===== src/rtl/divider_radix4_quotient_pkg.sv =====
// Shared constants and types for the radix-4 restoring divider.
// Provides the default operand width, the derived iteration count,
// the FSM state encoding and the iteration-counter width helper.
package divider_pkg;

  // Default operand / quotient / remainder width (must be even)
  localparam int DEF_DIV_SIZE = 110;

  // Default iteration count: two quotient bits retired per step
  localparam int DEF_N_ITER = DEF_DIV_SIZE / 2;

  // Controller states: idle waiting for en, or iterating
  typedef enum logic {
    IDLE = 1'b0,
    ITER = 1'b1
  } state_t;

  // Width of a counter that must hold 0..n-1 (never narrower than 1 bit)
  function automatic int cnt_width(input int n);
    int w;
    w = (n > 1) ? $clog2(n) : 1;
    return w;
  endfunction

  localparam int DEF_CNT_W = cnt_width(DEF_N_ITER);

endpackage


===== src/rtl/divider_radix4_quotient_digit_select.sv =====
// Radix-4 digit selection: picks k in 0..3 as the largest k with k*D1 <= T
// and returns the partial remainder T - k*D1. Purely combinational, so the
// compare/subtract chain can be timed and tested on its own.
module radix4_digit_select
  import divider_pkg::*;
#(
  parameter int W = DEF_DIV_SIZE
) (
  input  logic [W+1:0] i_t,
  input  logic [W+1:0] i_d1,
  input  logic [W+1:0] i_d3,
  output logic [1:0]   o_k,
  output logic [W-1:0] o_rem
);

  // 2*D1 fits in W+2 bits because D1 < 2^W
  logic [W+1:0] w_d2;
  logic [W+1:0] w_sub;
  logic         w_ge3;
  logic         w_ge2;
  logic         w_ge1;

  assign w_d2  = i_d1 << 1;
  assign w_ge3 = (i_t >= i_d3);
  assign w_ge2 = (i_t >= w_d2);
  assign w_ge1 = (i_t >= i_d1);

  // Priority compare: highest multiple that does not exceed T wins
  always_comb begin
    o_k   = 2'd0;
    w_sub = '0;
    if (w_ge3) begin
      o_k   = 2'd3;
      w_sub = i_d3;
    end else if (w_ge2) begin
      o_k   = 2'd2;
      w_sub = w_d2;
    end else if (w_ge1) begin
      o_k   = 2'd1;
      w_sub = i_d1;
    end
  end

  // Remainder stays below D1 < 2^W, so the top two difference bits are always zero
  assign o_rem = W'(i_t - w_sub);

endmodule


===== src/rtl/divider_radix4_quotient.sv =====
// Sequential radix-4 restoring divider: q = floor(a/b), r = a mod b.
// Latency: en accepted at edge 0 -> done pulse after edge N_ITER.
// en is ignored while busy; results held until the next completion.
module divider_radix4_quotient
  import divider_pkg::*;
#(
  parameter int DIV_SIZE = DEF_DIV_SIZE
) (
  input  logic                clk,
  input  logic                rst,
  input  logic                en,
  input  logic [DIV_SIZE-1:0] a,
  input  logic [DIV_SIZE-1:0] b,
  output logic [DIV_SIZE-1:0] q,
  output logic [DIV_SIZE-1:0] r,
  output logic                busy,
  output logic                done,
  output logic                div_zero
);

  localparam int N_ITER = DIV_SIZE / 2;
  localparam int CNT_W  = cnt_width(N_ITER);
  localparam logic [CNT_W-1:0] LAST_CNT = CNT_W'(N_ITER - 1);

  // Controller and working registers
  state_t              r_state;
  logic [CNT_W-1:0]    r_cnt;
  logic [DIV_SIZE-1:0] r_qw;    // dividend shifting out, quotient shifting in
  logic [DIV_SIZE-1:0] r_rem;   // partial remainder, always < D1
  logic [DIV_SIZE+1:0] r_d1;    // divisor copy
  logic [DIV_SIZE+1:0] r_d3;    // 3 * divisor, precomputed at accept
  logic                r_dz;    // divisor was zero

  // Datapath wires
  logic [DIV_SIZE+1:0] w_t;
  logic [1:0]          w_k;
  logic [DIV_SIZE-1:0] w_rem_next;
  logic [DIV_SIZE-1:0] w_qw_next;
  logic [DIV_SIZE+1:0] w_b_ext;
  logic [DIV_SIZE+1:0] w_b3;

  // Bring the next two dividend bits down into the remainder
  assign w_t       = {r_rem, r_qw[DIV_SIZE-1 -: 2]};
  assign w_qw_next = {r_qw[DIV_SIZE-3:0], w_k};

  // 3*b built as b + 2b at the full W+2 width so it cannot overflow
  assign w_b_ext = {2'b00, b};
  assign w_b3    = w_b_ext + {1'b0, b, 1'b0};

  radix4_digit_select #(
    .W (DIV_SIZE)
  ) u_digit_select (
    .i_t   (w_t),
    .i_d1  (r_d1),
    .i_d3  (r_d3),
    .o_k   (w_k),
    .o_rem (w_rem_next)
  );

  // Controller FSM with registered results; done/busy/q/r all updated here
  always_ff @(posedge clk or posedge rst) begin
    if (rst) begin
      r_state  <= IDLE;
      r_cnt    <= '0;
      r_qw     <= '0;
      r_rem    <= '0;
      r_d1     <= '0;
      r_d3     <= '0;
      r_dz     <= 1'b0;
      q        <= '0;
      r        <= '0;
      busy     <= 1'b0;
      done     <= 1'b0;
      div_zero <= 1'b0;
    end else begin
      // done is a single-cycle pulse unless re-asserted by the last step below
      done <= 1'b0;
      case (r_state)
        IDLE: begin
          if (en) begin
            r_qw    <= a;
            r_rem   <= '0;
            r_d1    <= w_b_ext;
            r_d3    <= w_b3;
            r_dz    <= (b == '0);
            r_cnt   <= '0;
            busy    <= 1'b1;
            r_state <= ITER;
          end
        end
        ITER: begin
          r_qw  <= w_qw_next;
          r_rem <= w_rem_next;
          r_cnt <= r_cnt + 1'b1;
          if (r_cnt == LAST_CNT) begin
            q        <= w_qw_next;
            r        <= w_rem_next;
            div_zero <= r_dz;
            done     <= 1'b1;
            busy     <= 1'b0;
            r_state  <= IDLE;
          end
        end
        default: r_state <= IDLE;
      endcase
    end
  end

endmodule


===== config.mk =====
export PLATFORM = ihp-sg13g2
export DESIGN_NAME = divider_radix4_quotient
export DESIGN_NICKNAME = d
export VERILOG_FILES = /design/src/rtl/divider_radix4_quotient_pkg.sv /design/src/rtl/divider_radix4_quotient_digit_select.sv /design/src/rtl/divider_radix4_quotient.sv
export SDC_FILE = /design/constraint.sdc
export NUM_CORES = 2
export LEC_CHECK = 0
export BUFFER_PORTS_ARGS = -buffer_cell sg13g2_buf_2
export CAP_MARGIN = 20
export CORE_ASPECT_RATIO = 1.5
export CORE_MARGIN = 25
export CORE_UTILIZATION = 45
export DETAILED_ROUTE_END_ITERATION = 6
export PLACE_DENSITY = 0.72
export REMOVE_ABC_BUFFERS = 1
export SLEW_MARGIN = 20
export SYNTH_ARGS = -nofsm -noshare
export SYNTH_HDL_FRONTEND = slang
export SYNTH_HIERARCHICAL = 1
export SYNTH_SLANG_ARGS = --single-unit

===== constraint.sdc =====
create_clock -name clk -period 16.3 [get_ports clk]
set_input_delay 3.26 -clock clk [delete_from_list [all_inputs] [get_ports clk]]
set_output_delay 3.26 -clock clk [all_outputs]
set_load 0.01 [all_outputs]

===== ihp-sg13g2_excerpts/config.mk =====
# From ihp-sg13g2/config.mk (excerpt)
# A value set with ?= is a default, which the design's own settings replace.
export DONT_USE_CELLS += \
sg13g2_lgcp_1 \
sg13g2_sighold \
sg13g2_slgcp_1 \
sg13g2_dfrbp_2
export MIN_ROUTING_LAYER    ?= Metal2
export MAX_ROUTING_LAYER    ?= Metal5

===== ihp-sg13g2_excerpts/tech.lef =====
# From ihp-sg13g2/lef/sg13g2_tech.lef (excerpt)
LAYER Metal2
  TYPE ROUTING ;
  DIRECTION VERTICAL ;
  PITCH 0.48 ;
  WIDTH 0.20 ;
END Metal2
LAYER Metal3
  TYPE ROUTING ;
  DIRECTION HORIZONTAL ;
  PITCH 0.42 ;
  WIDTH 0.20 ;
END Metal3
LAYER Metal4
  TYPE ROUTING ;
  DIRECTION VERTICAL ;
  PITCH 0.48 ;
  WIDTH 0.20 ;
END Metal4
LAYER Metal5
  TYPE ROUTING ;
  DIRECTION HORIZONTAL ;
  PITCH 0.42 ;
  WIDTH 0.20 ;
END Metal5
# From ihp-sg13g2/lef/sg13g2_stdcell.lef (excerpt)
SITE CoreSite
  CLASS CORE ;
  SIZE 0.48 BY 3.78 ;
END CoreSite

===== ihp-sg13g2_excerpts/setRC.tcl =====
# From ihp-sg13g2/setRC.tcl (excerpt)
# Resistance in kohm and capacitance in pF, per um of wire. Final timing uses extracted values instead.
set_layer_rc -layer Metal2 -resistance 2.53519E-03 -capacitance 1.69121E-04
set_layer_rc -layer Metal3 -resistance 1.54329E-03 -capacitance 1.82832E-04
set_layer_rc -layer Metal4 -resistance 6.31424E-04 -capacitance 1.66454E-04
set_layer_rc -layer Metal5 -resistance 6.84051E-04 -capacitance 8.57431E-05
set_wire_rc -signal -resistance 2.07259E-03 -capacitance 1.73072E-04
set_wire_rc -clock -resistance 2.48603E-03 -capacitance 1.44812E-04

===== ihp-sg13g2_excerpts/cells.lib =====
/* Excerpt of the cell library that the flow read, with its values unchanged. It holds, for a
   selection of cell families, the type with the most total area after synthesis. Some cells of the
   worst setup path after layout are included. Delay tables are given for some arcs of that path,
   cut to the rows and columns near its slews and loads. Where several tables fit an arc's edges,
   the slowest sets its delay; tables that set no delay on this path are left out. The other tables
   are samples, cut to their first index points. Everything else is left out. */
/* ihp-sg13g2/lib/sg13g2_stdcell_typ_1p20V_25C.lib */
library (sg13g2_stdcell_typ_1p20V_25C) {
  delay_model : table_lookup;
  capacitive_load_unit (1,pf);
  leakage_power_unit : "1pW";
  time_unit : "1ns";
  voltage_unit : "1V";
  input_threshold_pct_fall : 50;
  input_threshold_pct_rise : 50;
  nom_temperature : 25;
  nom_voltage : 1.2;
  output_threshold_pct_fall : 50;
  output_threshold_pct_rise : 50;
  slew_lower_threshold_pct_fall : 20;
  slew_lower_threshold_pct_rise : 20;
  slew_upper_threshold_pct_fall : 80;
  slew_upper_threshold_pct_rise : 80;
  operating_conditions (sg13g2_stdcell_typ_1p20V_25C) {
    process : 1;
    temperature : 25;
    voltage : 1.2;
  }
  lu_table_template (TIMING_DELAY_7x7ds1) {
    variable_1 : input_net_transition;
    variable_2 : total_output_net_capacitance;
  }
  power_lut_template (passive_POWER_7x1ds1) {
    variable_1 : input_transition_time;
  }
  cell (sg13g2_a21oi_1) {
    area : 9.072;
    cell_leakage_power : 114.477;
    pin (Y) {
      direction : "output";
      function : "!((A1*A2)+B1)";
      timing () {
        related_pin : "A2";
        timing_sense : negative_unate;
        timing_type : combinational;
        cell_rise (TIMING_DELAY_7x7ds1) {
          index_1 ("0.0186, 0.0966");
          index_2 ("0.001, 0.0234");
          values ( \
            "0.0549455, 0.186451", \
            "0.0831245, 0.219637" \
          );
        }
      }
    }
    pin (A1) {
      direction : "input";
      capacitance : 0.00301392;
    }
    pin (A2) {
      direction : "input";
      capacitance : 0.00304949;
    }
    pin (B1) {
      direction : "input";
      capacitance : 0.00287829;
    }
  }
  cell (sg13g2_buf_1) {
    area : 7.2576;
    pin (X) {
      direction : "output";
      function : "A";
      timing () {
        related_pin : "A";
        timing_sense : positive_unate;
        timing_type : combinational;
        cell_rise (TIMING_DELAY_7x7ds1) {
          index_1 ("0.0966, 0.174, 0.3294");
          index_2 ("0.001, 0.0234, 0.039, 0.0648, 0.108");
          values ( \
            "0.0829743, 0.149228, 0.192875, 0.26469, 0.385024", \
            "0.103788, 0.170779, 0.214343, 0.286279, 0.406452", \
            "0.132908, 0.202704, 0.246186, 0.317797, 0.437829" \
          );
        }
      }
    }
    pin (A) {
      direction : "input";
      capacitance : 0.00226339;
    }
  }
  cell (sg13g2_dfrbpq_1) {
    area : 48.9888;
    cell_leakage_power : 510.516;
    pin (Q) {
      direction : "output";
      function : "IQ";
    }
    pin (CLK) {
      direction : "input";
      capacitance : 0.00276968;
      internal_power () {
        rise_power (passive_POWER_7x1ds1) {
          index_1 ("0.0186, 0.0966");
          values ( \
            "0.0110468, 0.0106605" \
          );
        }
      }
    }
    pin (D) {
      direction : "input";
      capacitance : 0.00141962;
    }
    pin (RESET_B) {
      direction : "input";
      capacitance : 0.00508666;
    }
    ff (IQ,IQN) {
      clear : "RESET_B'";
      clocked_on : "CLK";
      next_state : "D";
    }
  }
  cell (sg13g2_mux2_1) {
    area : 18.144;
    cell_leakage_power : 246.339;
    pin (X) {
      direction : "output";
      function : "(!S*A0)+(S*A1)";
    }
    pin (A0) {
      direction : "input";
      capacitance : 0.00278055;
    }
    pin (A1) {
      direction : "input";
      capacitance : 0.00288461;
    }
    pin (S) {
      direction : "input";
      capacitance : 0.00505031;
    }
  }
  cell (sg13g2_nand2_1) {
    area : 7.2576;
    cell_leakage_power : 81.2456;
    pin (Y) {
      direction : "output";
      function : "!(A*B)";
    }
    pin (A) {
      direction : "input";
      capacitance : 0.00288593;
    }
    pin (B) {
      direction : "input";
      capacitance : 0.00297812;
    }
  }
  cell (sg13g2_nand2b_1) {
    area : 9.072;
    pin (Y) {
      direction : "output";
      function : "!(!A_N*B)";
      timing () {
        related_pin : "A_N";
        timing_sense : positive_unate;
        timing_type : combinational;
        cell_fall (TIMING_DELAY_7x7ds1) {
          index_1 ("0.0966, 0.174");
          index_2 ("0.001, 0.0234");
          values ( \
            "0.0948581, 0.191487", \
            "0.11484, 0.211766" \
          );
        }
      }
    }
    pin (A_N) {
      direction : "input";
      capacitance : 0.00224218;
    }
    pin (B) {
      direction : "input";
      capacitance : 0.00302537;
    }
  }
  cell (sg13g2_nor2b_1) {
    area : 9.072;
    pin (Y) {
      direction : "output";
      function : "!(A+!B_N)";
      timing () {
        related_pin : "A";
        timing_sense : negative_unate;
        timing_type : combinational;
        cell_fall (TIMING_DELAY_7x7ds1) {
          index_1 ("0.0966, 0.174");
          index_2 ("0.001, 0.0234");
          values ( \
            "0.0430792, 0.119788", \
            "0.0544813, 0.15415" \
          );
        }
      }
    }
    pin (A) {
      direction : "input";
      capacitance : 0.00292348;
    }
    pin (B_N) {
      direction : "input";
      capacitance : 0.00226593;
    }
  }
  cell (sg13g2_o21ai_1) {
    area : 9.072;
    cell_leakage_power : 126.64;
    pin (Y) {
      direction : "output";
      function : "!((A1+A2)*B1)";
      timing () {
        related_pin : "B1";
        timing_sense : negative_unate;
        timing_type : combinational;
        when : "(!A1 * A2)";
        cell_rise (TIMING_DELAY_7x7ds1) {
          index_1 ("0.0186, 0.0966, 0.174");
          index_2 ("0.001, 0.0234, 0.039");
          values ( \
            "0.0262113, 0.103863, 0.156151", \
            "0.049992, 0.147256, 0.200681", \
            "0.0625123, 0.18345, 0.241251" \
          );
        }
      }
    }
    pin (A1) {
      direction : "input";
      capacitance : 0.00337155;
    }
    pin (A2) {
      direction : "input";
      capacitance : 0.0033406;
    }
    pin (B1) {
      direction : "input";
      capacitance : 0.00320963;
    }
  }
  cell (sg13g2_or3_1) {
    area : 12.7008;
    pin (X) {
      direction : "output";
      function : "(A+B+C)";
      timing () {
        related_pin : "A";
        timing_sense : positive_unate;
        timing_type : combinational;
        cell_rise (TIMING_DELAY_7x7ds1) {
          index_1 ("0.0966, 0.174, 0.3294");
          index_2 ("0.039, 0.0648, 0.108");
          values ( \
            "0.217147, 0.288899, 0.408647", \
            "0.245998, 0.317735, 0.437532", \
            "0.289029, 0.360503, 0.480099" \
          );
        }
      }
    }
    pin (A) {
      direction : "input";
      capacitance : 0.00259423;
    }
    pin (B) {
      direction : "input";
      capacitance : 0.00252763;
    }
    pin (C) {
      direction : "input";
      capacitance : 0.00240308;
    }
  }
  cell (sg13g2_xor2_1) {
    area : 14.5152;
    pin (X) {
      direction : "output";
      function : "(A^B)";
      timing () {
        related_pin : "B";
        timing_sense : non_unate;
        timing_type : combinational;
        cell_rise (TIMING_DELAY_7x7ds1) {
          index_1 ("0.0186, 0.0966");
          index_2 ("0.001, 0.0234");
          values ( \
            "0.0503842, 0.183117", \
            "0.0767082, 0.215298" \
          );
        }
      }
    }
    pin (A) {
      direction : "input";
      capacitance : 0.00574527;
    }
    pin (B) {
      direction : "input";
      capacitance : 0.00513561;
    }
  }
}

* Word-level counts from Yosys, hierarchy flattened
Cells that the tools add are included.
Widths: inputs -> output; s select.
** Operators by class
- $add $sub $neg :: 3
- Magnitude comparators :: 3
- Eq/ne operators :: 3
- Multiplexer cells :: 20
- Bitwise operators :: 1
- Reduce and logical (&&, ||, !) cells :: 4
** Operators with widths (number)
- $mux 110 :: 5
- $pmux 110 s2 :: 2
- $add 110x111->112 :: 1
- $ge 112x110->1 :: 1
- $ge 112x111->1 :: 1
- $ge 112x112->1 :: 1
- $logic_not 110->1 :: 1
- $sub 110x110->110 :: 1
- $pmux 6 s2 :: 1
- $mux 1 :: 7
- $add 6x1->6 const B :: 1
- $eq 6x6->1 const B :: 1
- $mux 6 :: 1
- $reduce_and 2->1 :: 3
- $mux 2 :: 2
- $pmux 1 s2 :: 2
- $ne 2x1->1 const B :: 1
- $ne 2x2->1 const B :: 1
- $not 1->1 :: 1
** Word-level totals
- Register bits after elaboration :: 673
- Input bits :: 223

* Depth between registers and ports, before layout
- Depth in word-level cells :: 6
- Depth in mapped cells :: 43

* Cells and area by module
The synthesis kept the hierarchy.
** Modules (own cells, without submodules)
- divider_radix4_quotient :: times used 1, cells each 3916, area an instance 65323.1 sq um, sequential area each 32920.5 sq um
- radix4_digit_select :: times used 1, cells each 3540, area an instance 34939.6 sq um, sequential area each 0.0 sq um

* Worst setup path after synthesis
No wires, ideal clock.
- Kind :: input to register
- Start :: in b[20]
- End :: reg r_d3[109]
- Data arrival time :: 4952 ps
- Required time :: 16168 ps
- Setup slack :: 11215 ps
- Stages on the path :: 15
- Path buffers :: 3
- Path through :: buf_2 buf_8 a21o_1 a22oi_1 a21o_1 nand4_1 a221oi_1 nor2_1 nor4_2 a21oi_2 a21o_1 a221oi_1 buf_4 or4_1 nand4_1
** Between the ends
- Cells in the longest elaborated chain, start to end :: 1
** RTL lines
- start: declaration :: RTL line divider_radix4_quotient.sv:13 : input logic [DIV_SIZE-1:0] b,
- $add 110x111->112 :: RTL line divider_radix4_quotient.sv:48 : assign w_b3 = w_b_ext + {1'b0, b, 1'b0};
- end signal: assignment :: RTL line divider_radix4_quotient.sv:84 : r_d3 <= w_b3;
- end: declaration :: RTL line divider_radix4_quotient.sv:31 : logic [DIV_SIZE+1:0] r_d3;
No other way between the ends.
A chain may end at the register's enable or synchronous reset.

* Worst setup path after layout
- Start :: reg r_rem[81]
- End :: reg r_rem[102]
** Between the ends
- Cells in the longest elaborated chain, start to end :: 6
- Elaborated cells between the ends (all ways) :: 8
** RTL lines
- start: declaration :: RTL line divider_radix4_quotient.sv:29 : logic [DIV_SIZE-1:0] r_rem;
- start signal: assignment :: RTL line divider_radix4_quotient.sv:93 : r_rem <= w_rem_next;
- $ge 112x110->1 :: RTL line divider_radix4_quotient_digit_select.sv:26 : assign w_ge1 = (i_t >= i_d1);
- $mux 110 :: RTL line divider_radix4_quotient_digit_select.sv:38 : end else if (w_ge1) begin
- $mux 110 :: RTL line divider_radix4_quotient_digit_select.sv:35 : end else if (w_ge2) begin
- $mux 110 :: RTL line divider_radix4_quotient_digit_select.sv:32 : if (w_ge3) begin
- $sub 110x110->110 (*) :: RTL line divider_radix4_quotient_digit_select.sv:45 : assign o_rem = W'(i_t - w_sub);
- via w_rem_next[102] :: RTL line divider_radix4_quotient.sv:37 : logic [DIV_SIZE-1:0] w_rem_next;
- $pmux 110 s2 (*) :: RTL line divider_radix4_quotient.sv:78 : case (r_state)
Mark *: on every way through the listed nets, which the timed path passes. The rest lies on a longest branch.

* Use of the excerpt's cells after synthesis
** Cells by type
- dfrbpq_1 :: number 672, area 32920.5 sq um
- o21ai_1 :: number 832, area 7547.9 sq um
- nand2_1 :: number 826, area 5994.8 sq um
- mux2_1 :: number 281, area 5098.5 sq um
- a21oi_1 :: number 555, area 5035.0 sq um
- buf_1 :: number 482, area 3498.2 sq um
- nor2b_1 :: number 306, area 2776.0 sq um
- nand2b_1 :: number 302, area 2739.7 sq um
- xor2_1 :: number 177, area 2569.2 sq um
- or3_1 :: number 26, area 330.2 sq um
- types not in the excerpt (33) :: number 2997, area 31752.8 sq um
- total :: number 7456, area 100262.7 sq um

* Slew, load and delay along the final worst setup path
Extracted parasitics: loads include the wires, and delays are computed at the effective capacitance, not at the whole load.
** Launch
- Kind :: register to register
- Launch clock arrival :: 0.3621 ns
** Arcs
- dfrbpq_1 :: arc CLK->Q, edge in and out rise->rise, input wire delay 0.0000 ns, input slew 0.0248 ns, load 0.0337 pF, arc delay 0.2530 ns
- buf_1 :: arc A->X, edge in and out rise->rise, input wire delay 0.0004 ns, input slew 0.1420 ns, load 0.0369 pF, arc delay 0.1996 ns
- nor2b_1 :: arc A->Y, edge in and out rise->fall, input wire delay 0.0002 ns, input slew 0.1562 ns, load 0.0072 pF, arc delay 0.0778 ns
- nor4_1 :: arc B->Y, edge in and out fall->rise, input wire delay 0.0000 ns, input slew 0.0528 ns, load 0.0253 pF, arc delay 0.4111 ns
- nand2_1 :: arc B->Y, edge in and out rise->fall, input wire delay 0.0009 ns, input slew 0.4625 ns, load 0.0191 pF, arc delay 0.2473 ns
- nor4_1 :: arc C->Y, edge in and out fall->rise, input wire delay 0.0004 ns, input slew 0.1880 ns, load 0.0091 pF, arc delay 0.2419 ns
- nand3_1 :: arc B->Y, edge in and out rise->fall, input wire delay 0.0002 ns, input slew 0.2314 ns, load 0.0147 pF, arc delay 0.2085 ns
- nand2b_1 :: arc A_N->Y, edge in and out fall->fall, input wire delay 0.0002 ns, input slew 0.1639 ns, load 0.0122 pF, arc delay 0.1607 ns
- a221oi_1 :: arc C1->Y, edge in and out fall->rise, input wire delay 0.0002 ns, input slew 0.1325 ns, load 0.0099 pF, arc delay 0.1686 ns
- or3_1 :: arc A->X, edge in and out rise->rise, input wire delay 0.0001 ns, input slew 0.1958 ns, load 0.0418 pF, arc delay 0.2594 ns
- buf_1 :: arc A->X, edge in and out rise->rise, input wire delay 0.0007 ns, input slew 0.1754 ns, load 0.0506 pF, arc delay 0.2459 ns
- buf_1 :: arc A->X, edge in and out rise->rise, input wire delay 0.0022 ns, input slew 0.2110 ns, load 0.0611 pF, arc delay 0.2812 ns
- [13 not listed]
- a221oi_1 :: arc A1->Y, edge in and out fall->rise, input wire delay 0.0002 ns, input slew 0.1218 ns, load 0.0241 pF, arc delay 0.3513 ns
- a21oi_1 :: arc A1->Y, edge in and out rise->fall, input wire delay 0.0010 ns, input slew 0.3542 ns, load 0.0279 pF, arc delay 0.3016 ns
- nor4_2 :: arc C->Y, edge in and out fall->rise, input wire delay 0.0013 ns, input slew 0.2290 ns, load 0.0292 pF, arc delay 0.3201 ns
- a21o_1 :: arc A1->X, edge in and out rise->rise, input wire delay 0.0014 ns, input slew 0.3050 ns, load 0.0143 pF, arc delay 0.2169 ns
- a21o_1 :: arc A2->X, edge in and out rise->rise, input wire delay 0.0002 ns, input slew 0.0747 ns, load 0.0041 pF, arc delay 0.1183 ns
- o21ai_1 :: arc B1->Y, edge in and out rise->fall, input wire delay 0.0000 ns, input slew 0.0349 ns, load 0.0074 pF, arc delay 0.0629 ns
- or2_1 :: arc B->X, edge in and out fall->fall, input wire delay 0.0001 ns, input slew 0.0733 ns, load 0.0040 pF, arc delay 0.1172 ns
- a21oi_1 :: arc A2->Y, edge in and out fall->rise, input wire delay 0.0000 ns, input slew 0.0311 ns, load 0.0179 pF, arc delay 0.1594 ns
- a21oi_1 :: arc A1->Y, edge in and out rise->fall, input wire delay 0.0004 ns, input slew 0.1695 ns, load 0.0089 pF, arc delay 0.1297 ns
- xor2_1 :: arc B->X, edge in and out fall->rise, input wire delay 0.0002 ns, input slew 0.0914 ns, load 0.0112 pF, arc delay 0.1380 ns
- nand2_1 :: arc A->Y, edge in and out rise->fall, input wire delay 0.0001 ns, input slew 0.1256 ns, load 0.0046 pF, arc delay 0.0773 ns
- o21ai_1 :: arc B1->Y, edge in and out fall->rise, input wire delay 0.0000 ns, input slew 0.0556 ns, load 0.0045 pF, arc delay 0.0510 ns
** End of the path
- Data arrival time :: 7.6638 ns
- Required time :: 16.5276 ns
- Setup slack :: 8.8638 ns

==> impl_metrics.env <==
export IMPL_outcome="complete, but fails checks"
export IMPL_violations="max-fanout violations"
export IMPL_grt_ovfl_total=0
export IMPL_synth_seq_cells=672
export IMPL_initialDrtViolationCount=5574
export IMPL_die_area_um2=274000
export IMPL_slowest_stage="nor4_1"
export IMPL_relSlewSlack_pct=67.3
export IMPL_final_cell_mix="o21ai_1, nand2_1, dfrbpq_1"
export IMPL_critPathKind="reg -> reg"
export IMPL_final_max_slew_viol_count=0
export IMPL_cpPeakStageDelay_ns=0.41
export IMPL_crit_required_ns=16.53
export IMPL_nWellTaps=0
export IMPL_cts_sinks=672
export IMPL_cts_setup_buffers=0
export IMPL_ys_types=43
export IMPL_routed_via_density=7.05
export IMPL_gr_usage_all_layers_pct=12.1
export IMPL_crit_path_start_kind="flop"
export IMPL_die_width_um=435
export IMPL_rsz0062_at_grt="no"
export IMPL_skew_ns=0.0266
export IMPL_dp_hpwl_um=223000
export IMPL_fp_coreArea_um2=221000
export IMPL_critPathBufInv=6
export IMPL_grt_pass1_vias=50700
export IMPL_tritoncts="done"
export IMPL_crit_fanout=8
export IMPL_endpoint_kind="flop"
export IMPL_hold_path_class="reg -> reg"
export IMPL_die_h_um=628
export IMPL_clk_pin_slew_ns=0.03
export IMPL_setup_viol=0
export IMPL_syn_inst=7456
export IMPL_synth_area_um2=100000
export IMPL_cap_viol_max_count=0
export IMPL_final_util_pct=47.8
export IMPL_dr_pass1_iters=6
export IMPL_grt_pass1_wl_um=386000
export IMPL_post_cts_resize_count=0
export IMPL_ctsHoldBuffers=0
export IMPL_insertedDiodeCount=0
export IMPL_grt_max_degree=17
export IMPL_htree_levels=4
export IMPL_finalHoldViolCount=0
export IMPL_final_layout_size_suffix_gt1_share_pct=8.28
export IMPL_drc_errors=0
export IMPL_tns_ns=0
export IMPL_clockBufferDepth=3
export IMPL_root_buffer="buf_16"
export IMPL_rows=152
export IMPL_ant_nets=0
export IMPL_vias=55400
export IMPL_fin_cells=7862
export IMPL_synth_warning_count=4
export IMPL_start_util_pct=45.3
export IMPL_wl_per_cell_um=33.9
export IMPL_clk_latency_ns=0.38
export IMPL_antenna_found_initial=1
export IMPL_period_needed_ns=7.44
export IMPL_finalCritPeriodShare_pct=45.6
export IMPL_worst_pin_slew_ns=0.819
export IMPL_place_area_um2=101000
export IMPL_drv_fanout=1
export IMPL_io_pins=446
export IMPL_syn_to_final_growth_pct=5.52
export IMPL_yosysSeqAreaShare_pct=32.8
export IMPL_portBuffers=445
export IMPL_arrival_ns=7.66
export IMPL_fmax_ghz=0.134
export IMPL_cts_buffers=101
export IMPL_stdcell_area_um2=106000
export IMPL_place_congestion=0.600
export IMPL_avgSynthCellArea_um2=13.4
export IMPL_dp_cells=7749
export IMPL_fin_nets=8075
export IMPL_wl_um=266000
export IMPL_cp_top_family="simple AND/OR/NAND/NOR gates"
export IMPL_final_common_cell="o21ai_1"
==> metrics by stage <==
stage          setup WS (ns)  hold WS [ns]
2_1_floorplan           1.56         0.262
3_3_place_gp            9.05         0.273
3_5_place_dp            8.98         0.276
4_1_cts                 8.92         0.282
5_1_grt                 8.35         0.280
6_report                8.86         0.279
==> area by class of cell <==
type	instances	area, um2
Sequential cell	672	32900
Inverter	381	2120
Timing Repair Buffer	1113	8890
Multi-Input combinational cell	5577	56700
Clock buffer	113	5130
Fill cell	13300	115000
Tie cell	6	43.5
==> worst reg2reg max path: cells and delay by family, from the launching register on <==
family / cells / stage delay, ns
simple gates: 14 / 2.94
xor+xnor: 2 / 0.30
flops: 1 / 0.25
buf+inv: 6 / 1.35
compound gates: 14 / 2.47
==> sequential cells by signal, summed over array words and instances (netlist names) <==
| name | cells |
|---|---|
| r_rem | 110 |
| r_cnt | 6 |
| r_state | 1 |
| r_d1 | 109 |
| div_zero | 1 |
| r_qw | 110 |
| r_d3 | 112 |
| busy | 1 |
| r_dz | 1 |
| r | 110 |
| q | 110 |
| done | 1 |
==> final timing paths <==
kind                                start         end  slack, ns  cells after the start
worst min-delay path             r_d1[29]    r_d1[29]       0.28                      2
max in group asynchronous             rst    r_d3[77]      10.76                     10
worst min register to register   r_d1[29]    r_d1[29]       0.28                      2
min in group asynchronous             rst       r[56]       3.26                      2
worst max register to register  r_rem[81]  r_rem[102]       8.86                     36
worst max-delay path            r_rem[81]  r_rem[102]       8.86                     36
==> per-layer routing <==
metal | track usage [%] | up-vias | wire length [um]
Metal3 | 17.6 | 3205 | 109000
Metal2 | 30.4 | 25600 | 127000
Metal5 | 0 | - | 215
Metal4 | 1.87 | 47 | 30000
Metal1 | - | 26600 | -
==> synthesized netlist by cell type <==
cell type	number	area (um2)
buf_8	59	1390
nand2b_1	302	2740
nor2_2	11	120
nor2b_1	306	2780
or3_1	26	330
o21ai_1	832	7550
nor3_1	111	1010
nand4_1	125	1360
buf_4	118	1710
inv_1	364	1980
buf_1	482	3500
a22oi_1	220	2390
and2_1	111	1010
a21o_1	165	2100
buf_16	11	499
inv_4	3	32.7
tielo	1	7.26
and4_1	23	334
a21oi_1	555	5030
and3_1	29	368
nor2_1	411	2980
nor2b_2	2	25.4
a221oi_1	138	2000
nor4_2	14	305
nand3b_1	35	445
a21o_2	3	43.5
a21oi_2	22	319
xnor2_1	320	4640
inv_2	14	102
or4_1	22	319
and3_2	11	140
and2_2	1	10.9
or2_1	128	1160
mux2_1	281	5100
nand3_1	285	2590
buf_2	155	1410
nor3_2	5	81.6
nor4_1	73	795
dfrbpq_1	672	32900
nand2_1	826	5990
nand2b_2	1	14.5
nand2_2	6	65.3
xor2_1	177	2570
==> cells by family after synthesis <==
kind of cell | after synthesis | share of synthesized area (%)
AO/OA/AOI/OAI | 1935 | 19.4
other | 1 | 0.00724
multiplexers | 281 | 5.09
XOR/XNOR | 497 | 7.20
flip-flops | 672 | 32.8
buffers and inverters | 1206 | 10.6
AND/OR/NAND/NOR | 2864 | 24.9
Power is not shown: default switching activity piles up to over one toggle a cycle in this logic, so the estimate is an artifact.
